[src/rtl/slot_digit_gen.sv]
// Per-lane LFSR digit generator for the slot display: staggered spin chain,
// mod-10 digit capture and active-high 7-segment decode ({g,f,e,d,c,b,a}).
module slot_digit_gen #(
  parameter int unsigned NUM_DIGITS  = 4,
  parameter int unsigned STAGE_DELAY = 1,
  parameter logic [15:0] SEED        = 16'hACE1
) (
  input  logic                    clk,
  input  logic                    rst_n,
  input  logic                    spin,
  output logic [NUM_DIGITS-1:0]   spin_dly,
  output logic [4*NUM_DIGITS-1:0] digit,
  output logic [7*NUM_DIGITS-1:0] seg
);

  localparam int unsigned CHAIN_LEN = NUM_DIGITS * STAGE_DELAY;
  localparam logic [15:0] POLY      = 16'hB400;

  logic [CHAIN_LEN-1:0] chain;
  logic [15:0]          lfsr     [NUM_DIGITS];
  logic [15:0]          lfsr_nxt [NUM_DIGITS];
  logic [3:0]           cap_dig  [NUM_DIGITS];

  // Lane k starts from SEED rotated left by 4*k so every lane runs its own phase.
  function automatic logic [15:0] seed_for(input int unsigned k);
    int unsigned r;
    r = (4 * k) % 16;
    if (r == 0) return SEED;
    return (SEED << r) | (SEED >> (16 - r));
  endfunction

  function automatic logic [6:0] seg_of(input logic [3:0] d);
    case (d)
      4'd0:    return 7'h3F;
      4'd1:    return 7'h06;
      4'd2:    return 7'h5B;
      4'd3:    return 7'h4F;
      4'd4:    return 7'h66;
      4'd5:    return 7'h6D;
      4'd6:    return 7'h7D;
      4'd7:    return 7'h07;
      4'd8:    return 7'h7F;
      4'd9:    return 7'h6F;
      default: return 7'h00;
    endcase
  endfunction

  // Shift form works for a single-flop chain as well as longer ones.
  always_ff @(posedge clk or negedge rst_n) begin
    if (!rst_n) chain <= '0;
    else        chain <= (chain << 1) | CHAIN_LEN'(spin);
  end

  always_comb begin
    spin_dly = '0;
    for (int unsigned k = 0; k < NUM_DIGITS; k++)
      spin_dly[k] = chain[(k + 1) * STAGE_DELAY - 1];
  end

  always_comb begin
    for (int unsigned k = 0; k < NUM_DIGITS; k++) begin
      lfsr_nxt[k] = lfsr[k][0] ? ((lfsr[k] >> 1) ^ POLY) : (lfsr[k] >> 1);
      cap_dig[k]  = 4'(lfsr[k][7:0] % 8'd10);
    end
  end

  always_ff @(posedge clk or negedge rst_n) begin
    if (!rst_n) begin
      for (int unsigned k = 0; k < NUM_DIGITS; k++) lfsr[k] <= seed_for(k);
      digit <= '0;
    end else begin
      for (int unsigned k = 0; k < NUM_DIGITS; k++) begin
        lfsr[k] <= lfsr_nxt[k];
        if (spin_dly[k]) digit[4*k +: 4] <= cap_dig[k];
      end
    end
  end

  always_comb begin
    seg = '0;
    for (int unsigned k = 0; k < NUM_DIGITS; k++)
      seg[7*k +: 7] = seg_of(digit[4*k +: 4]);
  end

endmodule

[config.mk]
export PLATFORM = ihp-sg13g2
export DESIGN_NAME = slot_digit_gen
export DESIGN_NICKNAME = d
export VERILOG_FILES = /design/src/rtl/slot_digit_gen.sv
export SDC_FILE = /design/constraint.sdc
export NUM_CORES = 1
export LEC_CHECK = 0
export BUFFER_PORTS_ARGS = -buffer_cell sg13g2_buf_4
export CORE_MARGIN = 20
export CORE_UTILIZATION = 45
export CTS_CLUSTER_DIAMETER = 30
export CTS_CLUSTER_SIZE = 6
export DETAILED_ROUTE_END_ITERATION = 8
export PLACE_DENSITY = 0.63
export SYNTH_ARGS = -nofsm -noshare
export SYNTH_HDL_FRONTEND = slang
export SYNTH_SLANG_ARGS = --single-unit
export TNS_END_PERCENT = 50
[constraint.sdc]
create_clock -name clk -period 1.48 [get_ports clk]
set_input_delay 0.222 -clock clk [delete_from_list [all_inputs] [get_ports clk]]
set_output_delay 0.222 -clock clk [all_outputs]
set_load 0.02 [all_outputs]
==> flow_metrics.tcl, run 1 <==
set metrics [dict create \
    outcome "finished with violations" \
    violations "max-fanout violations" \
    avgSynthCellArea_sq_um 15.8 \
    hold_violations 0 \
    netlist_area_sq_um 8860 \
    num-fill-cells 1033 \
    synth_cells 561 \
    dp_cells 611 \
    fin_area_sq_um 10200 \
    grt_pass1_wl_um 23800 \
    drv_fanout 1 \
    ir_worst_vdd_mv 5.70 \
    start_util_pct 46.5 \
    worstSetupEndpointType "flop" \
    routed_wl_um 14300 \
    r2r-end "digit[2]" \
    finalNonFillerCells 644 \
    remaining_drc_errors 0 \
    synth_ff_type "dfrbpq_1" \
    clkSlewWorstSetupHoldPaths_ns 0.03 \
    mostFrequentLayoutCell "dfrbpq_1" \
    place_area_sq_um 9370 \
    fin_ws_ns 0.0891 \
    tap_cells 0 \
    routabilityCongestion 0.531 \
    drv_cap 0 \
    design.core.area_sq_um 19100 \
    yosysSeqAreaShare_pct 46.4 \
    post-route-util_pct 53.5 \
    layout-drive-gt1-share_pct 13.8 \
    synth.distinct_cells 36 \
    finalPower_mw 5.66 \
    cts_tree "done" \
    hold_path_startpoint "spin" \
    clock_tree.buffer_depth 2 \
    cts.sinks 84 \
    hold_buffers 0 \
    die_h_um 180 \
    grt_overflow 0 \
    die_width_um 180 \
    hold_path_depth 1 \
    powerDensity_nw_per_um2 555 \
    cp_max_fo 8 \
    place_hpwl_um 10800 \
    worstPathCellList "nor2b_2, buf_1, nor3_1, a221oi_1, a22oi_1, nor2_2, mux2_1, mux2_1" \
    holdWs_ns 0.0236 \
    timing.rr.start "lfsr[54]" \
    grt_pass1_vias 3930 \
    cts_root_buffer "buf_8" \
    diodes 0 \
    fmax_ghz 0.719 \
    io_pins 51 \
    dieArea_sq_um 32500 \
    worst_pin_slew_ns 0.237 \
    cts-buffers-inserted 17 \
    grtUsageTotal_pct 6.04 \
    cts_resized 0 \
    rrSetupSlack_ns 0.09 \
    final.min_clock_period_ns 1.39 \
    critical_path_class "reg2reg" \
    rows 36 \
    drt-vias-per-instance 6.22 \
    ff_latch_area_sq_um 4120 \
    grt_max_degree 17 \
    drv_slew 0 \
    htree_levels 4 \
    fin_crit_sh_pct 94.0 \
    crit_path_frequent_cell "mux2_1" \
    critPathMaxStageDelay_ns 0.25 \
    hold_class "in2reg" \
    antenna_found_initial 0 \
    setup_viol 0 \
    slowest_stage "dfrbpq_1" \
    dr.first_iter.drc_count 265 \
    vias 4004 \
    areaGrowthSynthToFinish_pct 15.2 \
    drt_pass1_iterations 4 \
    ys_ff_latch 84 \
    cp.arrival_ns 1.56 \
    cpLargestDelayFamily "simple AND/OR/NAND/NOR gates" \
    multi_input_area_sq_um 3870 \
    setup_tns_ns 0 \
    final_cell_mix "dfrbpq_1, inv_1, nor2_1" \
    skew_ns 0.00715 \
    cp-start-kind "flop" \
    p_leak_nw 626 \
    post_drt_wl_per_cell_um 22.2 \
    syn_nets 564 \
    holdPathEnd "spin_dly[0]" \
    critPathBufInv 1 \
    place_ws_ns 0.0925 \
    port_buffers 50 \
    synth-warning-count 1 \
    cp.required_ns 1.65 \
    final_antenna_net_count 0 \
    nets 637 \
    slew_headroom_pct 90.6 \
    r2r_cells 8 \
    insertion_delay_ns 0.29 \
]
[report_power, final]
part           switching [mW]  internal, mW
clock                   0.707          1.64
combinational           0.171         0.136
sequential             0.0264          2.99
[layout make-up]
| cell class | count | area share, % |
|---|---|---|
| inverters | 46 | 2.52 |
| clock buffers | 17 | 7.34 |
| flip-flops and latches | 84 | 40.3 |
| clock inverters | 12 | 0.640 |
| multi-input cells | 380 | 37.9 |
| repair buffers | 105 | 11.2 |
[synth_stat cells, types with 9 or more instances]
master	instances	area (sq um)
nand3_1	14	127
nor2b_1	12	109
nor2_1	53	385
or2_1	16	145
buf_2	14	127
xor2_1	11	160
buf_1	24	174
xnor2_1	15	218
nor3_1	20	181
nand3b_1	9	114
a221oi_1	17	247
dfrbpq_1	84	4120
nand2_1	40	290
o21ai_1	50	454
nand2b_1	14	127
inv_1	44	240
mux2_1	18	327
and2_1	11	99.8
a21oi_1	24	218
a22oi_1	21	228
[layer usage]
layer   GRT usage, %  routed length [um]  vias up
Metal1             -                   -     2101
Metal2          16.0                7780     1781
Metal3          8.97                5960      122
Metal4        0.0137                 560        0
Metal5             0                   0        -
[worst register-to-register path: stages (launching register included)]
cell and delay [ns]:
dfrbpq_1 0.25, nor2b_2 0.20, buf_1 0.12, nor3_1 0.05
a221oi_1 0.11, a22oi_1 0.17, nor2_2 0.08, mux2_1 0.17
mux2_1 0.11
[flip-flops by register name, summed over array words and instances (netlist names)]
| signal | count |
|---|---|
| digit | 16 |
| lfsr | 64 |
| spin_dly | 4 |
[kinds of logic after synthesis]
kind of cell / synth area share [%]
AOI/OAI and AO/OA: 13.6
xor gates and xnor gates: 4.26
buffers and inverters: 9.85
DFF: 46.4
muxes: 3.91
and+or+nand+nor: 21.9
[worst max-delay path by stage]
stage / endpoint / start / cells past startpoint / slack (ns)
5_1_grt: digit[2] / lfsr[54] / 8 / -0.01
6_report: digit[2] / lfsr[54] / 8 / 0.09
4_1_cts: digit[2] / lfsr[54] / 7 / 0.1
2_1_floorplan: digit[7] / lfsr[35] / 9 / 0.25
3_3_place_gp: digit[3] / lfsr[50] / 8 / 0.18
3_5_place_dp: digit[2] / lfsr[54] / 7 / 0.09
[what timing repair did]
item | in CTS | in global routing
setup buffers | 0 | 4
endpoints found under the setup margin | 0 | 1
endpoints found under the hold margin | 0 | 0
(Power assumes the default switching activity.)
==> run 2, diff against run 1 <==
Settings changed: CORE_MARGIN 20 to unset.
==> run 2 against run 1 <==
Against the previous run: the flow still finishes with violations (max-fanout violations); combinational power hardly changed; final cell count decreased by 0.47%; clock-buffer cell count stayed put; die area down 5.5%; setup slack improved by 0.044 ns; clock power barely moved; via count is 0.25% lower; critical path depth shrank 2; utilization about the same; register-to-register slack better by 0.06 ns; sequential power hardly changed; hold slack better by 0.12 ns; critical path type is now reg2out; critical endpoint is now seg[13].
==> flow_metrics.tcl, run 2 (same netlist as run 1, synthesis figures left out) <==
set metrics [dict create \
    start_util_pct 46.6 \
    drv_cap 0 \
    cp_max_fo 6 \
    finalNonFillerCells 641 \
    routed_wl_um 13700 \
    slowest_stage "dfrbpq_1" \
    combinationalPowerShare_pct 5.4 \
    drt_pass1_iterations 5 \
    setup_tns_ns 0 \
    cts_root_buffer "buf_8" \
    fin_crit_sh_pct 91.0 \
    critPathMaxStageDelay_ns 0.20 \
    switching_share_pct 15.9 \
    dp_cells 611 \
    hold_class "in2async" \
    ir_worst_vdd_mv 4.61 \
    grt_pass1_vias 3958 \
    cp-start-kind "flop" \
    antenna_found_initial 0 \
    cp.arrival_ns 1.12 \
    drv_slew 0 \
    cp.depth 6 \
    grt_pass1_wl_um 23300 \
    wl_metal2_um 7600 \
    worstPathCellList "buf_1, or2_1, nand2_1, nand2_1, nor2_1, buf_4" \
    tap_cells 0 \
    worst_pin_slew_ns 0.230 \
    final.min_clock_period_ns 1.35 \
    largest_register "lfsr" \
    wl_metal4_um 449 \
    cp.required_ns 1.26 \
    largest_reg_flops 64 \
    grt_overflow 0 \
    layout-drive-gt1-share_pct 13.7 \
    post_drt_wl_per_cell_um 21.4 \
    routabilityCongestion 0.459 \
    p_leak_nw 623 \
    outcome "finished with violations" \
    drt-vias-per-instance 6.23 \
    port_buffers 50 \
    critical_path_class "reg2out" \
    internal_power_mw 4.76 \
    die_h_um 175 \
    grtUsageTotal_pct 6.28 \
    crit_path_frequent_cell "nand2_1" \
    rows 36 \
    skew_ns 0.00420 \
    cts_resized 0 \
    grt_setup_unrepaired "no" \
    vias 3994 \
    fmax_ghz 0.743 \
    design.core.area_sq_um 19000 \
    final_cell_mix "dfrbpq_1, inv_1, nor2_1, o21ai_1, buf_4" \
    cts_tree "done" \
    drv_fanout 1 \
    p_seq_share_pct 53.2 \
    areaGrowthSynthToFinish_pct 14.9 \
    die_width_um 175 \
    io_pins 51 \
    wl_metal3_um 5670 \
    r2r_cells 7 \
    clock_tree.buffer_depth 2 \
    cts.sinks 84 \
    p_clk_share_pct 41.4 \
    switching_power_mw 0.901 \
    htree_levels 4 \
    nets 634 \
    critPathBufInv 2 \
    insertion_delay_ns 0.29 \
    violations "max-fanout violations" \
    remaining_drc_errors 0 \
    place_hpwl_um 10400 \
    mostFrequentLayoutCell "dfrbpq_1" \
    powerDensity_nw_per_um2 556 \
    worstSetupEndpointType "output port" \
    clkSlewWorstSetupHoldPaths_ns 0.03 \
    dr.first_iter.drc_count 190 \
    dieArea_sq_um 30700 \
    grt_max_degree 17 \
    hold_violations 0 \
    setup_viol 0 \
    cpLargestDelayFamily "simple AND/OR/NAND/NOR gates" \
    cts-buffers-inserted 17 \
    final_antenna_net_count 0 \
    diodes 0 \
    slew_headroom_pct 90.8 \
]
==> run 2: cell count changes in the layout (fill, tap and decap cells not counted), sizes merged <==
cell | before | now
buf | 122 | 118
dlygate4sd3 | 0 | 1
==> run 2: power groups by stage <==
stage | Clock (mW) | Combinational (mW) | Sequential, mW
6_report | 2.35 | 0.306 | 3.01
5_1_grt | 2.47 | 0.333 | 3.01
4_1_cts | 2.39 | 0.309 | 3.01
3_5_place_dp | 0 | 0.308 | 3.03
3_3_place_gp | 0 | 0.305 | 3.03
2_1_floorplan | 0 | 0.135 | 3.04
==> run 2: layer usage <==
layer | vias to the layer above | share of wire (%) | track usage, %
Metal2 | 1796 | 55 | 16.7
Metal3 | 99 | 41 | 9.24
Metal1 | 2097 | - | -
Metal4 | 2 | 3.3 | 0
Metal5 | - | 0.015 | 0
==> run 2: metrics by stage <==
step / worst slack [ns] / power [mW] / instance area (sq um) / hold WS, ns / utilization, %
global route: 0.00862 / 5.81 / 10200 / 0.126 / 53.6
finish: 0.134 / 5.66 / 10200 / 0.144 / 53.6
floorplan: 0.250 / 3.17 / 8860 / 0.184 / -
detailed placement: 0.166 / 3.34 / 9350 / 0.184 / 49.2
global placement: 0.189 / 3.34 / 9350 / 0.185 / 49.2
CTS: 0.115 / 5.70 / 10200 / 0.00728 / 53.5
==> run 2: what timing repair did <==
action	in CTS	in global routing
hold buffers	0	1
endpoints found under the hold margin	0	1
setup buffers	0	0
==> run 2: area by class of cell <==
cell class / count / area (sq um)
Timing Repair Buffer: 102 / 1120
Clock inverter: 12 / 65.3
Inverter: 46 / 258
Sequential cell: 84 / 4120
Multi-Input combinational cell: 380 / 3870
Clock buffer: 17 / 749
Fill cell: 1048 / 8830
==> run 2: path summary, 6_finish.rpt <==
| kind | start | to | slack, ns |
|---|---|---|---|
| max | digit[6] | seg[13] | 0.13 |
| min | rst_n | digit[10] | 0.14 |
| max reg2reg | lfsr[35] | digit[7] | 0.15 |
| min reg2reg | lfsr[12] | lfsr[11] | 0.19 |
| max in group asynchronous | rst_n | digit[4] | 0.89 |
| min in group clk | lfsr[12] | lfsr[11] | 0.19 |
==> run 3, diff against run 2 <==
Settings changed: CELL_PAD_IN_SITES_DETAIL_PLACEMENT set to 1, CELL_PAD_IN_SITES_GLOBAL_PLACEMENT set to 2, CORE_UTILIZATION 45 to 40, PLACE_DENSITY 0.63 to 0.81, SKIP_LAST_GASP set to 1, SLEW_MARGIN set to 20.
==> run 3 against run 2 <==
Against the previous run: the flow still finishes with violations (max-fanout violations); clock-buffer cell count did not move; highest routed layer is now Metal4; critical endpoint is now digit[7]; via count decreased by 0.18%; sequential power about the same; register-to-register slack got worse by 0.08 ns; largest power group unchanged; setup slack worse by 0.064 ns; clock skew down 0.00079 ns; final area shrank 0.27%; global-route usage up 0.18 points.
==> flow_metrics.tcl, run 3 (same netlist as run 1, synthesis figures left out) <==
set metrics [dict create \
    layout-drive-gt1-share_pct 14.1 \
    hold_class "in2reg" \
    cts_tree "done" \
    drv_slew 0 \
    final_antenna_net_count 0 \
    design.core.area_sq_um 21900 \
    fmax_ghz 0.709 \
    fin_area_sq_um 10200 \
    areaGrowthSynthToFinish_pct 14.6 \
    critical_path_class "reg2reg" \
    dp_cells 608 \
    slew_headroom_pct 89.7 \
    routabilityCongestion 0.462 \
    die_h_um 184 \
    switching_power_mw 0.907 \
    dieArea_sq_um 33800 \
    nets 631 \
    outcome "finished with violations" \
    place_ws_ns 0.0937 \
    dr.first_iter.drc_count 265 \
    p_leak_nw 738 \
    critPathMaxStageDelay_ns 0.27 \
    grt_max_degree 17 \
    wl_metal4_um 314 \
    insertion_delay_ns 0.29 \
    wl_metal2_um 8920 \
    drv_cap 0 \
    grt_pass1_wl_um 25900 \
    grt_setup_unrepaired "no" \
    hold_buffers 0 \
    fin_crit_sh_pct 95.3 \
    internal_power_mw 4.76 \
    cp.arrival_ns 1.59 \
    final_cell_mix "dfrbpq_1, inv_1, nor2_1, o21ai_1, buf_4" \
    grtUsageTotal_pct 6.47 \
    cpLargestDelayFamily "simple AND/OR/NAND/NOR gates" \
    mostFrequentLayoutCell "dfrbpq_1" \
    port_buffers 50 \
    vias 3987 \
    combinationalPowerShare_pct 5.4 \
    setup_tns_ns 0 \
    tap_cells 0 \
    cp_max_fo 8 \
    cp.required_ns 1.66 \
    finalNonFillerCells 638 \
    violations "max-fanout violations" \
    p_clk_share_pct 41.5 \
    ir_worst_vdd_mv 5.92 \
    hold_violations 0 \
    antenna_found_initial 0 \
    clkSlewWorstSetupHoldPaths_ns 0.03 \
    htree_levels 4 \
    die_width_um 184 \
    cp-start-kind "flop" \
    wl_metal3_um 6510 \
    largest_reg_flops 64 \
    rrSetupSlack_ns 0.07 \
    worstPathCellList "nor2b_2, xnor2_1, a221oi_1, mux2_2, nand3_1, mux2_1, a21o_1" \
    place_area_sq_um 9330 \
    routed_wl_um 15700 \
    worstSetupEndpointType "flop" \
    cts.sinks 84 \
    grt_overflow 0 \
    drv_fanout 1 \
    rows 39 \
    setup_viol 0 \
    slowest_stage "dfrbpq_1" \
    worst_pin_slew_ns 0.258 \
    skew_ns 0.00342 \
    start_util_pct 40.5 \
    clock_tree.buffer_depth 2 \
    powerDensity_nw_per_um2 558 \
    cts_root_buffer "buf_8" \
    drt-vias-per-instance 6.25 \
    fin_ws_ns 0.0699 \
    diodes 0 \
    grt_pass1_vias 4172 \
    remaining_drc_errors 0 \
    num-fill-cells 1488 \
    p_seq_share_pct 53.1 \
    io_pins 51 \
    switching_share_pct 16.0 \
    largest_register "lfsr" \
    place_hpwl_um 12000 \
    drt_pass1_iterations 4 \
    post_drt_wl_per_cell_um 24.7 \
    final.min_clock_period_ns 1.41 \
    critPathBufInv 0 \
    cts-buffers-inserted 17 \
]
[run 3: path summary, 6_finish.rpt]
path	start	endpoint	cells past startpoint
setup / recovery	lfsr[35]	digit[7]	7
hold / removal	spin	spin_dly[0]	1
setup reg to reg	lfsr[35]	digit[7]	7
hold reg to reg	lfsr[28]	lfsr[27]	0
max in group asynchronous	rst_n	lfsr[12]	3
min in group asynchronous	rst_n	lfsr[57]	2
[run 3: final cells by class]
| cell class | count | area, sq um | share of cell area (%) |
|---|---|---|---|
| Clock buffer | 17 | 749 | 7.38 |
| Clock inverter | 12 | 65.3 | 0.643 |
| Inverter | 46 | 258 | 2.54 |
| Multi-Input combinational cell | 380 | 3870 | 38.2 |
| Sequential cell | 84 | 4120 | 40.5 |
| Timing Repair Buffer | 99 | 1090 | 10.8 |
[run 3: what timing repair did]
| action | in CTS | in global routing |
|---|---|---|
| hold endpoints to repair | 0 | 0 |
| gates resized for setup | 0 | 1 |
| setup endpoints to repair | 0 | 2 |
| setup buffers | 0 | 1 |
[run 3: stage by stage]
| stage | total power [mW] | hold slack (ns) | utilization (%) |
|---|---|---|---|
| 2_1_floorplan | 3.17 | 0.184 | - |
| 3_3_place_gp | 3.34 | 0.186 | 42.7 |
| 3_5_place_dp | 3.35 | 0.185 | 42.7 |
| 4_1_cts | 5.71 | 0.0160 | 46.4 |
| 5_1_grt | 5.84 | 0.00938 | 46.4 |
| 6_report | 5.67 | 0.0243 | 46.4 |
[run 3: metal layers]
metal / vias to the layer above / GRT usage [%] / part of all wire, %
Metal2: 1831 / 17.5 / 57
Metal3: 59 / 9.25 / 41
Metal4: 0 / 0 / 2.0
Metal1: 2097 / - / -
Metal5: - / 0 / 0
[run 3: worst reg2reg max path: cells and delay by family (launching register included)]
kind | cells | stage delay (ns)
DFF | 1 | 0.27
xor gates and xnor gates | 1 | 0.10
AOI/OAI and AO/OA | 2 | 0.26
and+or+nand+nor | 2 | 0.35
muxes | 2 | 0.32
[run 3: power groups by stage]
stage / Combinational, mW / Sequential (mW) / Clock (mW)
3_3_place_gp: 0.304 / 3.03 / 0
3_5_place_dp: 0.312 / 3.03 / 0
2_1_floorplan: 0.135 / 3.04 / 0
6_report: 0.305 / 3.01 / 2.35
4_1_cts: 0.313 / 3.01 / 2.39
5_1_grt: 0.335 / 3.02 / 2.49
